$ cat config.mk
export PLATFORM = ihp-sg13g2
export DESIGN_NAME = u109_pci_reset_int
export DESIGN_NICKNAME = d
export VERILOG_FILES = /design/src/rtl/u109_pkg.sv /design/src/rtl/u109_int_sync.sv /design/src/rtl/u109_pci_reset_int.sv
export SDC_FILE = /design/constraint.sdc
export NUM_CORES = 1
export LEC_CHECK = 0
export BUFFER_PORTS_ARGS = -buffer_cell sg13g2_buf_2
export CAP_MARGIN = 15
export CORE_ASPECT_RATIO = 1.4
export CORE_MARGIN = 25
export CORE_UTILIZATION = 45
export DETAILED_ROUTE_END_ITERATION = 8
export HOLD_SLACK_MARGIN = 0.02
export PLACE_DENSITY = 0.66
export SLEW_MARGIN = 25
export SYNTH_ARGS = -nofsm -noshare
export SYNTH_HDL_FRONTEND = slang
export SYNTH_SLANG_ARGS = --single-unit
$ cat constraint.sdc
create_clock -name CLK40 -period 2.4 [get_ports CLK40]
set_input_delay 0.12 -clock CLK40 [delete_from_list [all_inputs] [get_ports CLK40]]
set_output_delay 0.12 -clock CLK40 [all_outputs]
set_load 0.03 [all_outputs]
$ cat src/rtl/u109_pkg.sv
`default_nettype none
// ============================================================================
// Module      : u109_pkg
// Description : Shared constants for the U109 PCI reset / interrupt block.
// Revision    : 1.0 - initial release
// ============================================================================
package u109_pkg;

  localparam int c_CNT_W           = 16;
  localparam int c_RST_ASSERT_DEF  = 40000;
  localparam int c_RST_RECOVER_DEF = 4000;

  typedef logic [c_CNT_W-1:0] cnt_t;
  typedef logic [1:0]         state_t;

  localparam logic [1:0] c_ST_POR_HOLD = 2'd0;
  localparam logic [1:0] c_ST_RECOVER  = 2'd1;
  localparam logic [1:0] c_ST_IDLE     = 2'd2;
  localparam logic [1:0] c_ST_SW_HOLD  = 2'd3;

endpackage
`default_nettype wire

$ cat src/rtl/u109_int_sync.sv
`default_nettype none
// ============================================================================
// Module      : u109_int_sync
// Description : 4-wide INTx synchroniser; optional 3-sample glitch filter
//               enabled by U109_INT_FILTER_EN.
// Revision    : 1.0 - initial release
// ============================================================================
module u109_int_sync
  import u109_pkg::*;
(
  input  logic       CLK40,
  input  logic       RESETn,
  input  logic [3:0] INTn,
  output logic [3:0] int_syncn
);

  logic [3:0] r_meta;
  logic [3:0] r_sync;

  always_ff @(posedge CLK40 or negedge RESETn) begin
    if (!RESETn) begin
      r_meta <= 4'hF;
      r_sync <= 4'hF;
    end else begin
      r_meta <= INTn;
      r_sync <= r_meta;
    end
  end

`ifdef U109_INT_FILTER_EN
  logic [3:0] r_hist0;
  logic [3:0] r_hist1;
  logic [3:0] r_filt;
  logic [3:0] w_agree;
  logic [3:0] w_filt;

  // The current sample and the two before it must match for the output to move.
  assign w_agree = ~(r_sync ^ r_hist0) & ~(r_sync ^ r_hist1);
  assign w_filt  = (w_agree & r_sync) | (~w_agree & r_filt);

  always_ff @(posedge CLK40 or negedge RESETn) begin
    if (!RESETn) begin
      r_hist0 <= 4'hF;
      r_hist1 <= 4'hF;
      r_filt  <= 4'hF;
    end else begin
      r_hist0 <= r_sync;
      r_hist1 <= r_hist0;
      r_filt  <= w_filt;
    end
  end

  assign int_syncn = w_filt;
`else
  assign int_syncn = r_sync;
`endif

endmodule
`default_nettype wire

$ cat src/rtl/u109_pci_reset_int.sv
`default_nettype none
// ============================================================================
// Module      : u109_pci_reset_int
// Description : PCI_RSTn power-on / software reset sequencer and INTx
//               concentrator. Optional filter macro: U109_INT_FILTER_EN.
// Revision    : 1.0 - initial release
// ============================================================================
module u109_pci_reset_int
  import u109_pkg::*;
#(
  parameter int RST_ASSERT_CYCLES  = c_RST_ASSERT_DEF,
  parameter int RST_RECOVER_CYCLES = c_RST_RECOVER_DEF
) (
  input  logic       CLK40,
  input  logic       RESETn,
  input  logic       REG_PCI_RESET,
  input  logic       INT_ENn,
  input  logic [3:0] INTn,
  output logic       PCI_RSTn,
  output logic       PCI_RESET_BUSY,
  output logic       INT_STATUSn,
  output logic       INT2n
);

  localparam cnt_t c_ASSERT_LAST  = cnt_t'(RST_ASSERT_CYCLES - 1);
  localparam cnt_t c_RECOVER_LAST = cnt_t'(RST_RECOVER_CYCLES - 1);

  state_t     r_state;
  state_t     w_state_nxt;
  cnt_t       r_cnt;
  cnt_t       w_cnt_nxt;
  logic       r_sw_req;
  logic [3:0] w_int_syncn;

  u109_int_sync u_int_sync (
    .CLK40     (CLK40),
    .RESETn    (RESETn),
    .INTn      (INTn),
    .int_syncn (w_int_syncn)
  );

  always_comb begin
    w_state_nxt = r_state;
    w_cnt_nxt   = r_cnt + cnt_t'(1);
    case (r_state)
      c_ST_POR_HOLD: begin
        if (r_cnt == c_ASSERT_LAST) begin
          w_state_nxt = c_ST_RECOVER;
          w_cnt_nxt   = '0;
        end
      end
      c_ST_RECOVER: begin
        if (r_sw_req) begin
          w_state_nxt = c_ST_SW_HOLD;
          w_cnt_nxt   = '0;
        end else if (r_cnt == c_RECOVER_LAST) begin
          w_state_nxt = c_ST_IDLE;
          w_cnt_nxt   = '0;
        end
      end
      c_ST_IDLE: begin
        w_cnt_nxt = '0;
        if (r_sw_req) begin
          w_state_nxt = c_ST_SW_HOLD;
        end
      end
      c_ST_SW_HOLD: begin
        // Saturate so an early clear cannot shorten the pulse.
        if (r_cnt == c_ASSERT_LAST) begin
          w_cnt_nxt = r_cnt;
          if (!r_sw_req) begin
            w_state_nxt = c_ST_RECOVER;
            w_cnt_nxt   = '0;
          end
        end
      end
      default: begin
        w_state_nxt = c_ST_POR_HOLD;
        w_cnt_nxt   = '0;
      end
    endcase
  end

  always_ff @(posedge CLK40 or negedge RESETn) begin
    if (!RESETn) begin
      r_state        <= c_ST_POR_HOLD;
      r_cnt          <= '0;
      r_sw_req       <= 1'b0;
      PCI_RSTn       <= 1'b0;
      PCI_RESET_BUSY <= 1'b1;
      INT_STATUSn    <= 1'b1;
      INT2n          <= 1'b1;
    end else begin
      r_state        <= w_state_nxt;
      r_cnt          <= w_cnt_nxt;
      r_sw_req       <= REG_PCI_RESET;
      PCI_RSTn       <= (w_state_nxt == c_ST_RECOVER) || (w_state_nxt == c_ST_IDLE);
      PCI_RESET_BUSY <= (w_state_nxt != c_ST_IDLE);
      INT_STATUSn    <= &w_int_syncn;
      INT2n          <= INT_STATUSn | INT_ENn | PCI_RESET_BUSY;
    end
  end

endmodule
`default_nettype wire

==> results of run 1 <==
-- kinds of logic (layout without fill, tap and decap cells) --
group           after synthesis  count (layout)  share of synthesized area
flops                        31              31                      0.549
buf+inv                      24              54                     0.0518
compound gates               19              19                     0.0702
simple gates                 78              78                      0.282
xor+xnor                      9               9                     0.0472
-- worst max-delay path, cell delays in order (launching register included) --
cell	delay, ps
dfrbpq_1	240
nand4_1	200
buf_1	180
nor4_2	230
nand3_1	130
a221oi_1	160
-- cell usage in the layout (no fill, tap or decap), drive strengths merged, types with 4 or more instances in the layout --
cell | synthesis | final
and2 | 5 | 5
inv | 18 | 19
nand4 | 7 | 7
nor4 | 9 | 9
xnor2 | 7 | 7
a22oi | 4 | 4
nor2 | 11 | 11
dlygate4sd3 | 0 | 6
nand2b | 4 | 4
nand2 | 8 | 8
nor3 | 11 | 11
a21oi | 4 | 4
o21ai | 8 | 8
and3 | 4 | 4
dfrbpq | 31 | 31
nand3 | 8 | 8
buf | 6 | 29
-- layout make-up --
cell class | instances | share of cell area
clock inverters | 1 | 0.00175
multi-input cells | 106 | 0.354
inverters | 18 | 0.0314
flip-flops and latches | 31 | 0.487
clock buffers | 9 | 0.0419
repair buffers | 26 | 0.0844
-- state kept, by name, indices dropped and copies added, names as in the netlist --
signal,flops
r_cnt,16
u_int_sync.int_syncn,4
u_int_sync.r_meta,4
r_state,2
INT2n,1
INT_STATUSn,1
PCI_RESET_BUSY,1
PCI_RSTn,1
r_sw_req,1
-- what timing repair did --
item / 4_1_cts / 5_1_grt
resized for setup: 0 / 0
endpoints found under the hold margin: 6 / 0
setup buffers: 0 / 0
hold buffers: 6 / 0
-- worst max-delay path by stage --
stage	startpoint	endpoint	slack (ps)	depth (start not counted)
6_report	r_cnt[0]$_DFFE_PN0P_	r_cnt[15]$_DFFE_PN0P_	1130	5
5_1_grt	r_cnt[0]$_DFFE_PN0P_	r_cnt[12]$_DFFE_PN0P_	1000	5
4_1_cts	r_cnt[6]$_DFFE_PN0P_	r_cnt[12]$_DFFE_PN0P_	1160	4
3_5_place_dp	r_cnt[0]$_DFFE_PN0P_	r_cnt[12]$_DFFE_PN0P_	1170	5
3_3_place_gp	r_cnt[8]$_DFFE_PN0P_	r_cnt[12]$_DFFE_PN0P_	1170	4
2_1_floorplan	r_cnt[6]$_DFFE_PN0P_	r_cnt[15]$_DFFE_PN0P_	1330	4
-- report_power, final --
part           switching (mW)  internal [mW]
clock                   0.113          0.138
combinational         0.00984         0.0103
sequential            0.00129          0.692
total                   0.124          0.840
-- metal layers --
layer	wire, microns	global-route usage	vias up
Metal5	0	0	-
Metal2	2500	0.115	560
Metal4	157	0.000290	0
Metal3	1770	0.0550	39
Metal1	-	-	648
-- metrics by stage --
step	cell area (sq um)	std cells	util
2_1_floorplan	2770	161	-
3_3_place_gp	2880	175	0.484
3_5_place_dp	2880	175	0.484
4_1_cts	3120	191	0.523
5_1_grt	3120	191	0.523
6_report	3120	191	0.523
==> impl_metrics.toml, run 1 <==
[synthesis]
syn-instance-count = 161
ys_top_cells_by_area = "dfrbpq_1, xnor2_1, inv_1, nor3_1, nor2_1"
synth_area_per_cell_sq_um = 17.2
synth_nets = 169
synth_area_sq_mm = 0.00277
yosys.cell_types.count = 28
synth_ff_type = "dfrbpq_1"
synth_top_area_cell = "dfrbpq_1"
yosys_warnings = 1
post-synth-top-count-cell = "dfrbpq_1"
synthTopCellsByCount = "dfrbpq_1, inv_1, nor2_1"
yosysSeqAreaShare = 0.549
yosys.area.top_type_share = 0.549
synth_seq_cells = 31

[route]
drcViolationCount = 0
vias = 1247
ant_nets = 0
wl_microns = 4430
wire_per_inst_microns = 23.2
via_per_inst = 6.53
drtPass1Iterations = 4
dr.first_iter.drc_count = 121

[timing]
rsz0062_at_grt = "false"
setup_viol = 0
hold_ws_ps = 94.4
finalMaxSlewViolations = 0
finalHoldViolCount = 0
setup-tns-final_ps = 0
drv_fanout = 0
max_slew_margin = 0.863
fin_skew_ps = 1.92
max_freq_ghz = 0.786
finalCritPeriodShare = 0.530
worstMarginPinSlew_ps = 342
setup_slack_ps = 1130
min_period_ps = 1270

[setup_path]
endpoint_kind = "register"
crit_arrival_ps = 1350
rr_endpoint = "r_cnt[15]$_DFFE_PN0P_"
crit_path_max_fanout = 7
rrSetupSlack_ps = 1130
timing.rr.start = "r_cnt[0]$_DFFE_PN0P_"
cp.required_ps = 2480
r2r_cells = 5
worstSetupPathType = "reg2reg"
critPathLaunchType = "register"

[clock_network]
clk_pin_slew_ps = 40
clock_latency_ps = 220
cts_num_sinks = 31
cts_buffers = 9
cts_tree = "built"
cts-root-buf = "buf_4"
cts_buffer_depth = 2
htreeDepth = 3

[finish]
area_growth_pct = 12.8
register_area_sq_mm = 0.00152
antennaDiodeCount = 0
final_net_count = 200
drive_above_1_share = 0.120
multi_input_area_sq_mm = 0.00110
fillerInstances = 349

[placed_design]
place_ws_ps = 1170
gp_congestion = 0.464
dp_hpwl_microns = 3350
io_buffers = 11

[die]
dieArea_sq_mm = 0.0166
tap_cells = 0
fp.dieH_microns = 143
rows = 24
start_util = 0.464
core_sq_mm = 0.00597
ioPinCount = 12
die_x_microns = 116

[outcome]
status = "complete, no violations"

[grt]
grtUsageTotal = 0.0404
grt_pass1_vias = 1192
grt_first_pass_wirelength_microns = 7320
grt_max_degree = 9
grt_overflow_total = 0
antenna_found_initial = 0

[flow_run]
drv_cap = 0

[hold_path]
worstHoldPathType = "in2async"

[power_and_ir_drop]
p_total_mw = 0.965
p_leak_nw = 188
vdd_ir_drop_max_mv = 2.28
pwr_density_cell_mw_per_mm2 = 309
No activity file was read; power rests on OpenSTA's default activity.
==> run 2, diff against run 1 <==
==> constraint.sdc (replaced) <==
create_clock -name CLK40 -period 1.3 [get_ports CLK40]
set_input_delay 0.065 -clock CLK40 [delete_from_list [all_inputs] [get_ports CLK40]]
set_output_delay 0.065 -clock CLK40 [all_outputs]
set_load 0.03 [all_outputs]
==> impl_metrics.toml, run 2 (synthesis results as in run 1) <==
[outcome]
status = "complete, no violations"

[timing]
min_period_ps = 1190
hold_ws_ps = 65.3
max_slew_margin = 0.881
setup_viol = 0
setup-tns-final_ps = 0
worstMarginPinSlew_ps = 300
drv_fanout = 0
finalMaxSlewViolations = 0
rsz0062_at_grt = "false"
finalCritPeriodShare = 0.913
finalHoldViolCount = 0
fin_skew_ps = 5.08
max_freq_ghz = 0.842

[clock_network]
cts_buffer_depth = 2
cts-root-buf = "buf_4"
cts_tree = "built"
cts_buffers = 9
clock_latency_ps = 220
cts_num_sinks = 31
clk_pin_slew_ps = 40
htreeDepth = 3

[die]
rows = 24
die_x_microns = 116
fp.dieH_microns = 143
dieArea_sq_mm = 0.0166
tap_cells = 0
core_sq_mm = 0.00597
ioPinCount = 12
start_util = 0.464

[route]
metal2_length_microns = 2690
ant_nets = 0
wire_per_inst_microns = 24.6
vias = 1296
drcViolationCount = 0
drtPass1Iterations = 4
dr_wl_metal3_microns = 1840
wl_metal4_microns = 262
dr.first_iter.drc_count = 77
wl_microns = 4810
via_per_inst = 6.61
dr.max_layer_used = "Metal5"

[hold_path]
worstHoldPathType = "in2async"

[setup_path]
critical_path.top_delay_family = "simple AND/OR/NAND/NOR gates"
worstSetupPathType = "reg2reg"
cp_num_buf_inv = 0
cp_cell_sequence = "nor3_2, nand4_1, or3_1, a221oi_1"
cp.required_ps = 1380
critPathMaxStageDelay_ps = 300
critPathLaunchType = "register"
crit_arrival_ps = 1270
slowest_stage = "nand4_1"
endpoint_kind = "register"
crit_path_max_fanout = 5

[finish]
finish.utilization = 0.530
final_net_count = 205
regMostFlops = "r_cnt"
area_growth_pct = 14.4
final_common_cell = "dfrbpq_1"
antennaDiodeCount = 0
final_area_sq_mm = 0.00316
drive_above_1_share = 0.138
final_cells = 196
largest_reg_flops = 16
final_cell_mix = "dfrbpq_1, inv_1, buf_2"

[grt]
grt_max_degree = 9
antenna_found_initial = 0
grtUsageTotal = 0.0431
grt_overflow_total = 0
grt_pass1_vias = 1290
grt_first_pass_wirelength_microns = 7750

[placed_design]
io_buffers = 11
placed_cells = 178
place_area_sq_mm = 0.00291
dp_hpwl_microns = 3480
gp_congestion = 0.463

[power_and_ir_drop]
vdd_ir_drop_max_mv = 4.76
pwr_density_cell_mw_per_mm2 = 565
p_leak_nw = 189

[flow_run]
drv_cap = 0
[run 2: final cells by class]
| cell class | instances | area [sq um] |
|---|---|---|
| Sequential cell | 31 | 1520 |
| Timing Repair Buffer | 31 | 305 |
| Clock buffer | 9 | 131 |
| Multi-Input combinational cell | 106 | 1100 |
| Clock inverter | 1 | 5.44 |
| Fill cell | 337 | 2800 |
| Inverter | 18 | 98.0 |
[run 2: layer usage]
| metal | up-vias | global-route usage |
|---|---|---|
| Metal4 | 3 | 0.00232 |
| Metal1 | 656 | - |
| Metal3 | 55 | 0.0611 |
| Metal5 | - | 0 |
| Metal2 | 582 | 0.117 |
[run 2: path summary, 6_finish.rpt]
kind | startpoint | end | slack [ps] | depth (start not counted)
max reg2reg | r_cnt[6]$_DFFE_PN0P_ | r_state[1]$_DFF_PN0_ | 110 | 4
min | RESETn | PCI_RESET_BUSY$_DFF_PN1_ | 70 | 1
max in group asynchronous | RESETn | r_cnt[5]$_DFFE_PN0P_ | 930 | 2
max | r_cnt[6]$_DFFE_PN0P_ | r_state[1]$_DFF_PN0_ | 110 | 4
min reg2reg | u_int_sync.r_meta[1]$_DFF_PN1_ | u_int_sync.int_syncn[1]$_DFF_PN1_ | 190 | 0
min in group CLK40 | u_int_sync.r_meta[1]$_DFF_PN1_ | u_int_sync.int_syncn[1]$_DFF_PN1_ | 190 | 0
[run 2: what timing repair did]
item / CTS / global route
endpoints found under the hold margin: 6 / 0
setup endpoints to repair: 0 / 8
hold buffers: 6 / 0
gates resized for setup: 0 / 2
setup buffers: 0 / 2
[run 2: per-stage QoR]
stage	power (mW)	setup slack, ps
global placement	1.32	132
detailed placement	1.32	104
CTS	1.80	44.6
floorplan	1.30	230
global route	1.85	32.6
finish	1.79	113
[run 2: power by group]
part,internal (mW),switching (mW)
registers,1.28,0.00274
logic,0.0190,0.0183
clock network,0.255,0.215
total,1.55,0.236
==> run 3, diff against run 2 <==
==> constraint.sdc (replaced) <==
create_clock -name CLK40 -period 1.2 [get_ports CLK40]
set_input_delay 0.06 -clock CLK40 [delete_from_list [all_inputs] [get_ports CLK40]]
set_output_delay 0.06 -clock CLK40 [all_outputs]
set_load 0.03 [all_outputs]
==> impl_metrics.toml, run 3 (synthesis results as in run 1) <==
[die]
tap_cells = 0
start_util = 0.464
die_x_microns = 116
ioPinCount = 12
rows = 24
dieArea_sq_mm = 0.0166
fp.dieH_microns = 143
core_sq_mm = 0.00597

[finish]
area_growth_pct = 17.1
fillerInstances = 336
final_cell_mix = "dfrbpq_1, inv_1, buf_2, buf_1, nor2_1"
final_common_cell = "dfrbpq_1"
antennaDiodeCount = 0
final_cells = 202
regMostFlops = "r_cnt"
final_net_count = 211
drive_above_1_share = 0.144
largest_reg_flops = 16

[route]
drtPass1Iterations = 4
wire_per_inst_microns = 24.0
dr.first_iter.drc_count = 115
ant_nets = 0
drcViolationCount = 0
vias = 1285
via_per_inst = 6.36
wl_microns = 4850

[timing]
setup_slack_ps = 59.1
min_period_ps = 1140
max_slew_margin = 0.888
max_freq_ghz = 0.877
fin_skew_ps = 7.02
hold_ws_ps = 194
finalCritPeriodShare = 0.951
setup-tns-final_ps = 0
setup_viol = 0
finalHoldViolCount = 0
drv_fanout = 0
worstMarginPinSlew_ps = 280
finalMaxSlewViolations = 0

[placed_design]
io_buffers = 11
gp_congestion = 0.462
dp_hpwl_microns = 3500
place_ws_ps = 46.8
placed_cells = 183

[power_and_ir_drop]
p_total_mw = 1.95
clockPowerShare = 0.267
pwr-share-seq = 0.711
power_frac_comb = 0.022
pwr_density_cell_mw_per_mm2 = 602
vdd_ir_drop_max_mv = 6.88
p_switching_mw = 0.267
internal-power_mw = 1.68
p_leak_nw = 184
p_sw_frac = 0.137

[grt]
grt_max_degree = 9
grtUsageTotal = 0.0433
antenna_found_initial = 0
grt_overflow_total = 0
grt_first_pass_wirelength_microns = 7810
grt_pass1_vias = 1279

[setup_path]
cp_num_buf_inv = 1
crit_path_max_fanout = 5
worstSetupPathType = "reg2reg"
critPathMaxStageDelay_ps = 230
cp.required_ps = 1270
critical_path.top_delay_family = "simple AND/OR/NAND/NOR gates"
endpoint_kind = "register"
slowest_stage = "dfrbpq_1"
cp_cell_sequence = "nor3_2, nand4_1, buf_2, or3_1, a221oi_1"
critPathLaunchType = "register"
crit_arrival_ps = 1220
rrSetupSlack_ps = 60

[clock_network]
cts-root-buf = "buf_4"
clk_pin_slew_ps = 40
cts_num_sinks = 31
cts_buffers = 9
cts_buffer_depth = 2
htreeDepth = 3
clock_latency_ps = 220
cts_tree = "built"

[outcome]
status = "complete, no violations"

[flow_run]
drv_cap = 0

[hold_path]
worstHoldPathType = "reg2reg"
==> run 3: metal layers <==
layer	share of wire	wire length, microns	global-route usage	vias to the layer above
Metal3	0.37	1780	0.0569	26
Metal5	0	0	0	-
Metal4	0.026	128	0	0
Metal2	0.61	2940	0.126	584
Metal1	-	-	-	675
==> run 3: worst reg2reg max path: stages, from the launching register on <==
cell and delay [ps]:
dfrbpq_1 230, nor3_2 110, nand4_1 200, buf_2 140
or3_1 160, a221oi_1 150
==> run 3: area by class of cell <==
cell class / count / area, sq um / share of cell area
repair buffers: 37 / 359 / 0.111
inverters: 18 / 98.0 / 0.0303
clock buffers: 9 / 131 / 0.0404
flip-flops and latches: 31 / 1520 / 0.469
clock inverters: 1 / 5.44 / 0.00168
multi-input cells: 106 / 1120 / 0.348
==> run 3: path summary, 6_finish.rpt <==
check                                                    start                                 to  depth (start not counted)
worst min-delay path            u_int_sync.r_meta[3]$_DFF_PN1_  u_int_sync.int_syncn[3]$_DFF_PN1_                          0
min in group asynchronous                               RESETn     u_int_sync.r_meta[1]$_DFF_PN1_                          2
worst max-delay path                      r_cnt[6]$_DFFE_PN0P_               r_state[1]$_DFF_PN0_                          5
worst min register to register  u_int_sync.r_meta[3]$_DFF_PN1_  u_int_sync.int_syncn[3]$_DFF_PN1_                          0
max in group asynchronous                               RESETn               r_cnt[2]$_DFFE_PN0P_                          4
worst max register to register            r_cnt[6]$_DFFE_PN0P_               r_state[1]$_DFF_PN0_                          5
==> run 3: per-stage QoR <==
stage / util / cell area [sq um]
2_1_floorplan: - / 2770
3_3_place_gp: 0.494 / 2950
3_5_place_dp: 0.494 / 2950
4_1_cts: 0.536 / 3200
5_1_grt: 0.543 / 3240
6_report: 0.543 / 3240
==> run 3: power groups by stage <==
stage / sequential, mW / combinational, mW / clock, mW
floorplan: 1.40 / 0.00319 / 0
global placement: 1.40 / 0.0276 / 0
detailed placement: 1.40 / 0.0286 / 0
CTS: 1.39 / 0.0426 / 0.533
global route: 1.39 / 0.0469 / 0.580
finish: 1.39 / 0.0424 / 0.521
==> run 3: what timing repair did <==
action / CTS / global route
resized for setup: 0 / 3
setup buffers: 0 / 2
endpoints found under the setup margin: 0 / 10
hold buffers: 7 / 0
endpoints found under the hold margin: 7 / 0
